[config.mk]
export PLATFORM = ihp-sg13g2
export DESIGN_NAME = ifu_fetch
export DESIGN_NICKNAME = d
export VERILOG_FILES = /design/src/rtl/ifu_fetch.sv
export SDC_FILE = /design/constraint.sdc
export NUM_CORES = 1
export LEC_CHECK = 0
export BUFFER_PORTS_ARGS = -buffer_cell sg13g2_buf_4
export CAP_MARGIN = 30
export CORE_UTILIZATION = 35
export CTS_CLUSTER_DIAMETER = 100
export CTS_CLUSTER_SIZE = 7
export DETAILED_ROUTE_END_ITERATION = 8
export PLACE_DENSITY_LB_ADDON = 0.12
export SLEW_MARGIN = 20
export SYNTH_ARGS = -nofsm -noshare
export SYNTH_HDL_FRONTEND = slang
export SYNTH_SLANG_ARGS = --single-unit
export TNS_END_PERCENT = 20
[constraint.sdc]
create_clock -name clk -period 2.5 [get_ports clk]
set_clock_uncertainty 0.1 [all_clocks]
set_input_delay 0.125 -clock clk [delete_from_list [all_inputs] [get_ports clk]]
set_output_delay 0.125 -clock clk [all_outputs]
set_load 0.01 [all_outputs]
[src/rtl/ifu_fetch.sv]
// Instruction fetch stage: owns the PC, drives the instruction memory read port,
// captures each response one cycle after issue into a small {pc, instr} FIFO and
// presents the FIFO head to decode over valid/ready. Redirects flush all younger state.
module ifu_fetch #(
    parameter logic [63:0] RESET_PC   = 64'h8000_0000,
    parameter int unsigned FIFO_DEPTH = 2
) (
    input  logic        clk,
    input  logic        rst,
    output logic [63:0] imem_addr,
    output logic        imem_en,
    input  logic [31:0] imem_instr,
    input  logic        redirect_valid,
    input  logic [63:0] redirect_pc,
    output logic        out_valid,
    input  logic        out_ready,
    output logic [63:0] out_pc,
    output logic [31:0] out_instr
);

    localparam int unsigned PtrW = (FIFO_DEPTH > 1) ? $clog2(FIFO_DEPTH) : 1;
    localparam int unsigned CntW = $clog2(FIFO_DEPTH + 1);
    localparam int unsigned OccW = CntW + 1;
    localparam logic [CntW-1:0] CntMax  = CntW'(FIFO_DEPTH);
    localparam logic [PtrW-1:0] PtrLast = PtrW'(FIFO_DEPTH - 1);

    typedef enum logic [1:0] {StEmpty, StPartial, StFull} fifo_st_e;

    logic [63:0]     pc_q, pc_d;
    logic [63:0]     issue_pc_q, issue_pc_d;
    logic            inflight_q, inflight_d;
    logic [CntW-1:0] count_q, count_d;
    logic [PtrW-1:0] rd_ptr_q, rd_ptr_d;
    logic [PtrW-1:0] wr_ptr_q, wr_ptr_d;
    fifo_st_e        st_q, st_d;
    logic [63:0]     pc_mem_q    [FIFO_DEPTH];
    logic [63:0]     pc_mem_d    [FIFO_DEPTH];
    logic [31:0]     instr_mem_q [FIFO_DEPTH];
    logic [31:0]     instr_mem_d [FIFO_DEPTH];

    logic            pop;
    logic            push;
    logic            can_issue;
    logic [OccW-1:0] occupancy;

    // Pointer advance with wrap for depths that are not a power of two.
    function automatic logic [PtrW-1:0] ptr_inc(input logic [PtrW-1:0] p);
        return (p == PtrLast) ? '0 : p + 1'b1;
    endfunction

    // Handshake, issue and capture decisions from registered state plus inputs.
    always_comb begin
        out_valid = (st_q != StEmpty);
        pop       = out_valid & out_ready;
        // Slots already committed: buffered entries plus the response in flight,
        // minus the one leaving this cycle (pop implies count_q >= 1).
        occupancy = OccW'(count_q) + OccW'(inflight_q) - OccW'(pop);
        can_issue = (occupancy < OccW'(FIFO_DEPTH));
        // Gating with rst makes the enable fall as soon as reset asserts.
        imem_en   = rst & can_issue & ~redirect_valid;
        imem_addr = pc_q;
        push      = inflight_q & ~redirect_valid;
        out_pc    = out_valid ? pc_mem_q[rd_ptr_q] : '0;
        out_instr = out_valid ? instr_mem_q[rd_ptr_q] : '0;
    end

    // Next-state: PC, in-flight tracking, FIFO storage, pointers and occupancy state.
    always_comb begin
        pc_d        = pc_q;
        issue_pc_d  = issue_pc_q;
        inflight_d  = 1'b0;
        count_d     = count_q;
        rd_ptr_d    = rd_ptr_q;
        wr_ptr_d    = wr_ptr_q;
        pc_mem_d    = pc_mem_q;
        instr_mem_d = instr_mem_q;

        if (redirect_valid) begin
            pc_d     = redirect_pc & ~64'd3;
            count_d  = '0;
            rd_ptr_d = '0;
            wr_ptr_d = '0;
        end else begin
            inflight_d = imem_en;
            if (imem_en) begin
                pc_d       = pc_q + 64'd4;
                issue_pc_d = pc_q;
            end
            if (push) begin
                pc_mem_d[wr_ptr_q]    = issue_pc_q;
                instr_mem_d[wr_ptr_q] = imem_instr;
                wr_ptr_d              = ptr_inc(wr_ptr_q);
            end
            if (pop) begin
                rd_ptr_d = ptr_inc(rd_ptr_q);
            end
            unique case ({push, pop})
                2'b10:   count_d = count_q + 1'b1;
                2'b01:   count_d = count_q - 1'b1;
                default: count_d = count_q;
            endcase
        end

        if (count_d == '0) begin
            st_d = StEmpty;
        end else if (count_d == CntMax) begin
            st_d = StFull;
        end else begin
            st_d = StPartial;
        end
    end

    // State registers; asynchronous reset drops any in-flight response.
    always_ff @(posedge clk or negedge rst) begin
        if (!rst) begin
            pc_q       <= RESET_PC;
            issue_pc_q <= '0;
            inflight_q <= 1'b0;
            count_q    <= '0;
            rd_ptr_q   <= '0;
            wr_ptr_q   <= '0;
            st_q       <= StEmpty;
            for (int i = 0; i < int'(FIFO_DEPTH); i++) begin
                pc_mem_q[i]    <= '0;
                instr_mem_q[i] <= '0;
            end
        end else begin
            pc_q        <= pc_d;
            issue_pc_q  <= issue_pc_d;
            inflight_q  <= inflight_d;
            count_q     <= count_d;
            rd_ptr_q    <= rd_ptr_d;
            wr_ptr_q    <= wr_ptr_d;
            st_q        <= st_d;
            pc_mem_q    <= pc_mem_d;
            instr_mem_q <= instr_mem_d;
        end
    end

    // Issue throttling must make overflow and underflow impossible.
    a_no_overflow: assert property (@(posedge clk) disable iff (!rst)
        !(push && (count_q == CntMax) && !pop));
    a_no_underflow: assert property (@(posedge clk) disable iff (!rst)
        !(pop && (count_q == '0)));

endmodule

==> impl_metrics.env, run 1 <==
export IMPL_start_util=0.356
export IMPL_syn_to_final_growth_pct=30.7
export IMPL_synthTopCellsByArea="dfrbpq_1 (57%), mux2_1 (15%), nand2_1 (4.7%)"
export IMPL_cts_setup_buffers=0
export IMPL_fmax_ghz=0.445
export IMPL_nets=2009
export IMPL_synth_top_area_share=0.568
export IMPL_antenna_left=0
export IMPL_rsz0062_at_grt="no"
export IMPL_root_buffer="buf_16"
export IMPL_synthCells=1425
export IMPL_worst_pin_slew_ns=0.673
export IMPL_grt_pass1_vias=12800
export IMPL_final_setup_tns_ns=0
export IMPL_cts_tree="built"
export IMPL_avgSynthCellArea_um2=19.2
export IMPL_antenna_found_initial=0
export IMPL_yosysMostFrequentCell="dfrbpq_1"
export IMPL_diodes=0
export IMPL_drv_cap=0
export IMPL_slew_violations=0
export IMPL_grt_pass1_wl_um=94300
export IMPL_cts_max_level=3
export IMPL_fill_cells=4367
export IMPL_drc=0
export IMPL_dpl_hpwl_um=48000
export IMPL_status="complete, no violations"
export IMPL_synth_common_cells="dfrbpq_1 (318), mux2_1 (228), nand2_1 (178), nand2b_1 (118), a21oi_1 (113)"
export IMPL_grt_usage=0.0822
export IMPL_avgRoutedWirePerCell_um=32.7
export IMPL_yosysWarningCount=1
export IMPL_crit_buf_inv=5
export IMPL_cellLeakagePower_nw=2880
export IMPL_portBuffers=255
export IMPL_crit_top_cell="dlygate4sd3_1"
export IMPL_synth_seq_cells=318
export IMPL_numCtsBuffers=55
export IMPL_grt_max_degree=9
export IMPL_vdd_drop_max_mv=8.06
export IMPL_yosysUniqueCellTypes=33
export IMPL_worst_setup_path_type="input pin to flop"
export IMPL_postRouteWirelength_um=62500
export IMPL_gp_congestion=0.524
export IMPL_crit_family="buffers and inverters"
export IMPL_num_rows=73
export IMPL_fin_crit_sh=0.898
export IMPL_postLayoutCoreUtil=0.465
export IMPL_drt_first_iter_violations=511
export IMPL_first_pass_iters=4
export IMPL_core_mm2=0.0771
export IMPL_chipWidth_um=315
export IMPL_io_pin_count=262
export IMPL_vias_per_cell=6.11
export IMPL_slew_headroom=0.731
export IMPL_worstPathMaxFanout=8
export IMPL_hold_viol_final=0
export IMPL_cp_start_kind="input pin"
export IMPL_ys_seq_area_frac=0.568
export IMPL_critPathSlowestCell="nor2_1"
export IMPL_vias=11700
export IMPL_grt_overflow_total=0
export IMPL_nWellTaps=0
export IMPL_cts_resized=0
export IMPL_synth_flop_cell="dfrbpq_1"
export IMPL_die_h_um=315
export IMPL_crit_chain="dlygate4sd3_1, buf_4, nand3b_1, or3_1, nand4_1, inv_1, nor2_1, buf_1, a22oi_1, dlygate4sd3_1, nand3_1"
export IMPL_critPathRequiredTime_ns=2.55
export IMPL_cp_end_kind="flop"
export IMPL_synth_area_mm2=0.0274
export IMPL_die_area_mm2=0.0991
export IMPL_hp_class="input pin to flop"
export IMPL_clk_path_buf_depth=3
export IMPL_fanout_violations=0
export IMPL_arrival_ns=2.30
export IMPL_period_needed_ns=2.24
export IMPL_cpPeakStageDelay_ns=0.39
export IMPL_clk_pin_slew_ns=0.02
export IMPL_setup_viol=0
export IMPL_p_per_area_mw_per_mm2=446
export IMPL_insertion_delay_ns=0.28
export IMPL_layout_drive_gt1_share=0.178
export IMPL_synth_top_cell_by_area="dfrbpq_1"
export IMPL_clock_sinks=318
## metrics by stage
step           hold slack (ns)  total power, mW  instance area (µm²)  cells  setup slack [ns]
6_report                 0.108             16.0                35800   1911             0.255
5_1_grt                 0.0906             16.5                35800   1911             0.138
4_1_cts                 0.0595             16.1                35800   1911             0.266
3_5_place_dp             0.182             11.0                31600   1755             0.380
3_3_place_gp             0.181             11.0                31600   1754             0.435
2_1_floorplan            0.122             10.2                27400   1428             0.960
## power breakdown
part           total, mW  switching (mW)  internal [mW]
combinational       1.90           0.729           1.17
clock               4.92            1.61           3.31
sequential          9.14           0.533           8.61
## worst paths after layout
path,start,to,slack [ns],depth (start not counted)
max in group asynchronous,rst,pc_mem_q[47],0.66,7
hold reg to reg,pc_mem_q[28],pc_mem_q[28],0.19,2
hold / removal,redirect_valid,imem_addr[49],0.11,4
setup / recovery,out_ready,imem_addr[54],0.26,11
min in group asynchronous,rst,pc_mem_q[98],0.36,2
setup reg to reg,imem_addr[6],imem_addr[60],0.36,6
## repair_timing
item,4_1_cts,5_1_grt
endpoints found under the hold margin,128,0
hold buffers,97,0
endpoints found under the setup margin,0,0
## flip-flops by register name, indices dropped and copies added, names as in the netlist
name,count
pc_mem_q,124
instr_mem_q,64
imem_addr,62
issue_pc_q,62
wr_ptr_q,1
count_q,2
st_q,1
inflight_q,1
rd_ptr_q,1
## cells in the final DEF (no fill, tap or decap), types with 2 or more instances in the layout
| cell type | netlist | routed |
|---|---|---|
| nand2b_1 | 118 | 118 |
| or2_1 | 4 | 4 |
| dfrbpq_1 | 318 | 318 |
| nor2b_1 | 22 | 22 |
| buf_1 | 109 | 176 |
| buf_16 | 0 | 57 |
| o21ai_1 | 76 | 76 |
| a21o_1 | 8 | 8 |
| nand3b_1 | 13 | 13 |
| and3_1 | 7 | 7 |
| a22oi_1 | 36 | 36 |
| inv_1 | 28 | 28 |
| xnor2_1 | 6 | 6 |
| nor3_1 | 21 | 21 |
| nor3_2 | 2 | 2 |
| mux2_1 | 228 | 228 |
| nor4_2 | 4 | 4 |
| and4_1 | 2 | 2 |
| nand3_1 | 31 | 31 |
| nand4_1 | 26 | 26 |
| nand2_1 | 178 | 178 |
| a21oi_1 | 113 | 113 |
| buf_2 | 9 | 15 |
| xor2_1 | 2 | 2 |
| or3_1 | 3 | 3 |
| tielo | 1 | 4 |
| nor4_1 | 5 | 5 |
| buf_4 | 1 | 258 |
| dlygate4sd3_1 | 0 | 97 |
| inv_2 | 0 | 2 |
| and2_1 | 12 | 12 |
| nor2_1 | 36 | 36 |
## routing by layer
metal / vias to the layer above / GRT usage / wire (µm)
Metal5: - / 0 / 0
Metal4: 0 / 0.00129 / 826
Metal3: 120 / 0.137 / 28800
Metal2: 5441 / 0.196 / 32900
Metal1: 6124 / - / -
## logic make-up (layout without fill, tap and decap cells)
group	count (synthesis)	after routing	share of synthesized area
other	1	4	0.000265
XOR/XNOR	8	8	0.00424
buffers and inverters	150	633	0.0405
AO/OA/AOI/OAI	233	233	0.0805
AND/OR/NAND/NOR	487	487	0.155
flip-flops	318	318	0.568
multiplexers	228	228	0.151
## cell type report
| cell class | instances | area [µm²] | share of cell area |
|---|---|---|---|
| tie | 4 | 29.0 | 0.000810 |
| multi-input combinational | 956 | 10700 | 0.299 |
| clock buffer | 57 | 2590 | 0.0722 |
| clock inverter | 2 | 14.5 | 0.000405 |
| sequential | 318 | 15600 | 0.435 |
| inverter | 28 | 152 | 0.00426 |
| timing repair buffer | 546 | 6740 | 0.188 |
## worst min-delay path: stages
cell and delay (ns):
buf_4 0.08, buf_1 0.14, nand2_1 0.06, nand2_1 0.04
Note: power is estimated with default switching activity, not from simulation.
==> run 2, diff against run 1 <==
- CELL_PAD_IN_SITES_DETAIL_PLACEMENT: not set -> 0
- CELL_PAD_IN_SITES_GLOBAL_PLACEMENT: not set -> 1
==> run 2 against run 1 <==
Compared with the run above:
- first-iteration DRC count increased by 2.5%
- core utilization decreased by 0.16 points
- power increased by 0.24%
==> impl_metrics.env, run 2 (synthesis results as in run 1) <==
export IMPL_nets=1996
export IMPL_die_area_mm2=0.0991
export IMPL_r2r_start="imem_addr[2]"
export IMPL_p_per_area_mw_per_mm2=448
export IMPL_drt_first_iter_violations=524
export IMPL_chipWidth_um=315
export IMPL_hold_viol_final=0
export IMPL_grt_overflow_total=0
export IMPL_period_needed_ns=2.06
export IMPL_fmax_ghz=0.486
export IMPL_crit_top_cell="nand3_1"
export IMPL_critPathRequiredTime_ns=2.55
export IMPL_core_mm2=0.0771
export IMPL_maxUsedRoutingLayer="Metal5"
export IMPL_cts_tree="built"
export IMPL_dpl_hpwl_um=48700
export IMPL_r2r_end="imem_addr[62]"
export IMPL_most_common_layout_cells="dfrbpq_1 (318), buf_4 (255), mux2_1 (228)"
export IMPL_largest_register="pc_mem_q"
export IMPL_die_h_um=315
export IMPL_layout_cells_non_filler=1898
export IMPL_cp_end_kind="flop"
export IMPL_critPathSlowestCell="nand4_1"
export IMPL_worstPathMaxFanout=8
export IMPL_syn_to_final_growth_pct=30.2
export IMPL_layout_commonest_cell="dfrbpq_1"
export IMPL_setup_viol=0
export IMPL_num_rows=73
export IMPL_total_power_mw=16.0
export IMPL_io_pin_count=262
export IMPL_final_setup_tns_ns=0
export IMPL_root_buffer="buf_16"
export IMPL_wl_metal3_um=28900
export IMPL_clock_sinks=318
export IMPL_antenna_found_initial=0
export IMPL_drv_cap=0
export IMPL_clk_pin_slew_ns=0.02
export IMPL_first_pass_iters=5
export IMPL_reg2reg_depth=6
export IMPL_drc=0
export IMPL_fin_crit_sh=0.823
export IMPL_rsz0062_at_grt="no"
export IMPL_gp_congestion=0.529
export IMPL_cp_start_kind="flop"
export IMPL_dp_cells=1743
export IMPL_grt_pass1_wl_um=94900
export IMPL_hp_class="input pin to async pin"
export IMPL_fill_cells=4401
export IMPL_vias=11600
export IMPL_worst_pin_slew_ns=0.485
export IMPL_numCtsBuffers=55
export IMPL_grt_max_degree=9
export IMPL_status="complete, no violations"
export IMPL_layout_drive_gt1_share=0.174
export IMPL_vdd_drop_max_mv=5.80
export IMPL_wl_metal4_um=458
export IMPL_drt_metal2_wl_um=33900
export IMPL_cellLeakagePower_nw=2880
export IMPL_avgRoutedWirePerCell_um=33.4
export IMPL_cts_hold_buf=96
export IMPL_crit_chain="nand3_1, nor3_2, and3_1, nand4_1, o21ai_1, nand3_1"
export IMPL_grt_pass1_vias=12600
export IMPL_cts_max_level=3
export IMPL_insertion_delay_ns=0.28
export IMPL_largest_reg_flops=124
export IMPL_grt_usage=0.0829
export IMPL_diodes=0
export IMPL_slew_headroom=0.806
export IMPL_nWellTaps=0
export IMPL_arrival_ns=2.11
export IMPL_slew_violations=0
export IMPL_cts_resized=0
export IMPL_clk_path_buf_depth=3
export IMPL_cts_setup_buffers=0
export IMPL_postRouteWirelength_um=63300
export IMPL_ff2ff_setup_slack_ns=0.44
export IMPL_worst_setup_path_type="flop to flop"
export IMPL_cpPeakStageDelay_ns=0.40
export IMPL_portBuffers=255
export IMPL_fanout_violations=0
export IMPL_top_regs="pc_mem_q x124, instr_mem_q x64"
export IMPL_start_util=0.356
export IMPL_antenna_left=0
export IMPL_vias_per_cell=6.10
[run 2: changes by cell type in the layout (fill, tap and decap cells not counted)]
cell           delta
inv_2             -2
dlygate4sd3_1     -1
buf_8             +1
buf_4             -3
inv_1             +1
buf_1             -3
buf_2             -6
[run 2: stage by stage]
| step | instance area [µm²] | utilization | worst slack (ns) | hold WS, ns |
|---|---|---|---|---|
| finish | 35700 | 0.463 | 0.444 | 0.186 |
| global route | 35700 | 0.463 | 0.225 | 0.181 |
| CTS | 35700 | 0.463 | 0.436 | 0.167 |
| detailed placement | 31500 | 0.409 | 0.461 | 0.187 |
| global placement | 31500 | 0.409 | 0.471 | 0.177 |
| floorplan | 27400 | - | 0.960 | 0.122 |
[run 2: layout make-up]
| class | instances | area (µm²) | area share |
|---|---|---|---|
| inverter | 28 | 152 | 0.00427 |
| multi-input combinational | 956 | 10700 | 0.300 |
| timing repair buffer | 533 | 6610 | 0.185 |
| clock buffer | 58 | 2610 | 0.0731 |
| sequential | 318 | 15600 | 0.436 |
| tie | 4 | 29.0 | 0.000813 |
| clock inverter | 1 | 5.44 | 0.000152 |
[run 2: worst max path at each step]
stage,startpoint,to,slack [ns],cells past startpoint
after detailed placement,imem_addr[2],imem_addr[62],0.46,6
after global routing,imem_addr[2],imem_addr[62],0.23,6
after floorplan,imem_addr[11],imem_addr[33],0.96,9
after CTS,count_q[0],out_pc[20],0.44,6
final,imem_addr[2],imem_addr[62],0.44,6
after global placement,imem_addr[2],imem_addr[62],0.47,6
[run 2: routing by layer]
metal | vias to the layer above | track usage
Metal5 | - | 0
Metal4 | 3 | 0.000516
Metal3 | 92 | 0.136
Metal2 | 5390 | 0.201
Metal1 | 6091 | -
[run 2: where the power goes]
group / switching [mW] / total, mW / internal [mW]
sequential: 0.535 / 9.14 / 8.61
clock: 1.62 / 4.96 / 3.34
combinational: 0.732 / 1.90 / 1.17
total: 2.89 / 16.0 / 13.1
[run 2: critical path, delay by kind of cell (launching register included)]
kind	cells	cell delay, ns
AOI/OAI and AO/OA	1	0.18
DFF	1	0.27
and+or+nand+nor	5	1.38
==> run 3, diff against run 2 <==
- clock period: 2.5 -> 1.6 ns (I/O delays scaled with it)
==> run 3 against run 2 <==
Compared with the run above:
- the flow now finishes with violations (setup timing)
- die area is the same
- register-to-register slack lost 0.48 ns
- combinational power grew 71%
- critical path depth grew 6
- final area grew 4.7%
- sequential share of layout area shrank 1.9 points
- cell count grew 6.6%
==> impl_metrics.env, run 3 (synthesis results as in run 1) <==
export IMPL_layout_drive_gt1_share=0.213
export IMPL_hp_class="input pin to flop"
export IMPL_hp_start="out_ready"
export IMPL_slew_violations=0
export IMPL_die_area_mm2=0.0991
export IMPL_nWellTaps=0
export IMPL_avgRoutedWirePerCell_um=31.6
export IMPL_ff2ff_setup_slack_ns=-0.03
export IMPL_fmax_ghz=0.613
export IMPL_layout_commonest_cell="dfrbpq_1"
export IMPL_postRouteWirelength_um=64000
export IMPL_status="complete, but fails checks"
export IMPL_cts_max_level=3
export IMPL_fanout_violations=0
export IMPL_register_area_mm2=0.0156
export IMPL_reg2reg_depth=12
export IMPL_numCtsBuffers=55
export IMPL_most_common_layout_cells="dfrbpq_1 (317), buf_4 (275), mux2_1 (228)"
export IMPL_startpoint="count_q[0]"
export IMPL_arrival_ns=1.66
export IMPL_vias_per_cell=5.91
export IMPL_multiInputGateArea_mm2=0.0108
export IMPL_insertion_delay_ns=0.28
export IMPL_clk_pin_slew_ns=0.02
export IMPL_cts_tree="built"
export IMPL_start_util=0.356
export IMPL_postLayoutCoreUtil=0.485
export IMPL_root_buffer="buf_16"
export IMPL_min_to="count_q[0]"
export IMPL_p_per_area_mw_per_mm2=673
export IMPL_min_path_cells=6
export IMPL_critPathSlowestCell="dfrbpq_1"
export IMPL_cellLeakagePower_nw=2810
export IMPL_grt_max_degree=9
export IMPL_fin_crit_sh=1.02
export IMPL_grt_usage=0.0844
export IMPL_portBuffers=255
export IMPL_clk_path_buf_depth=3
export IMPL_cp_start_kind="flop"
export IMPL_top_regs="pc_mem_q x124, instr_mem_q x64"
export IMPL_cp_end_kind="flop"
export IMPL_chipWidth_um=315
export IMPL_cpPeakStageDelay_ns=0.19
export IMPL_dpl_hpwl_um=50100
export IMPL_antenna_found_initial=0
export IMPL_diodes=0
export IMPL_io_pin_count=262
export IMPL_num_rows=73
export IMPL_r2r_end="imem_addr[31]"
export IMPL_critPathRequiredTime_ns=1.63
export IMPL_gp_congestion=0.529
export IMPL_largest_reg_flops=124
export IMPL_fill_cells=4299
export IMPL_violations="setup timing"
export IMPL_hold_viol_final=0
export IMPL_drv_cap=0
export IMPL_r2r_start="count_q[0]"
export IMPL_clock_sinks=318
export IMPL_setup_viol=2
export IMPL_syn_to_final_growth_pct=36.3
export IMPL_drc=0
export IMPL_total_power_mw=25.1
export IMPL_first_pass_iters=4
export IMPL_drt_first_iter_violations=414
export IMPL_vdd_drop_max_mv=17.0
export IMPL_largest_register="pc_mem_q"
export IMPL_worstPathMaxFanout=6
export IMPL_vias=12000
export IMPL_period_needed_ns=1.63
export IMPL_grt_pass1_vias=13000
export IMPL_worst_setup_path_type="flop to flop"
export IMPL_layout_setup_ws_ns=-0.0313
export IMPL_die_h_um=315
export IMPL_slew_headroom=0.890
export IMPL_antenna_left=0
export IMPL_grt_pass1_wl_um=96800
export IMPL_crit_chain="nand3b_1, buf_1, nand2_1, nand4_1, buf_4, buf_2, buf_4, buf_8, buf_1, nor3_2, xnor2_1, o21ai_1"
export IMPL_nets=2123
export IMPL_grt_overflow_total=0
export IMPL_rsz0062_at_grt="yes"
export IMPL_core_mm2=0.0771
export IMPL_worst_pin_slew_ns=0.276
[run 3: repair_timing]
item                       CTS  global route
resized for setup           14            44
setup endpoints to repair   58           152
hold endpoints to repair   127             0
pin swaps                    7            29
setup buffers                5            13
hold buffers                96             0
[run 3: where the power goes]
group | total, mW | internal [mW] | switching [mW]
Sequential | 14.2 | 13.5 | 0.737
Combinational | 3.24 | 1.96 | 1.29
Clock | 7.70 | 5.18 | 2.52
[run 3: critical path: cells and delay by family (launching register included)]
family	cells	cell delay, ns
AOI/OAI and AO/OA	1	0.12
xor gates and xnor gates	1	0.08
buffers and inverters	6	0.57
DFF	1	0.19
and+or+nand+nor	4	0.42
[run 3: stage by stage]
stage	hold slack [ns]	TNS (ns)	cells	area, µm²	worst slack (ns)
2_1_floorplan	0.0770	0	1428	27400	0.0597
3_3_place_gp	0.146	-0.489	1851	32800	-0.0785
3_5_place_dp	0.145	-1.32	1852	32800	-0.0886
4_1_cts	0.0961	-0.0660	2011	37000	-0.0456
5_1_grt	0.119	-1.65	2024	37400	-0.112
6_report	0.142	-0.0344	2024	37400	-0.0313
[run 3: metal layers]
metal | vias up | GRT usage | routed length, µm
Metal5 | - | 0 | 0
Metal4 | 0 | 0.000817 | 489
Metal3 | 81 | 0.141 | 29300
Metal2 | 5497 | 0.200 | 34300
Metal1 | 6374 | - | -
[run 3: worst max-delay path by stage]
stage	end	slack, ns	cells past startpoint
finish	imem_addr[31]	-0.03	12
global route	imem_addr[46]	-0.11	11
CTS	imem_en	-0.05	7
detailed placement	issue_pc_q[61]	-0.09	11
global placement	imem_addr[62]	-0.08	9
floorplan	imem_addr[33]	0.06	9
[run 3: cell type report]
class,instances,area share
clock buffer,57,0.0692
clock inverter,1,0.000291
inverter,28,0.00413
multi-input combinational,956,0.290
sequential,318,0.417
tie,4,0.000777
timing repair buffer,660,0.219
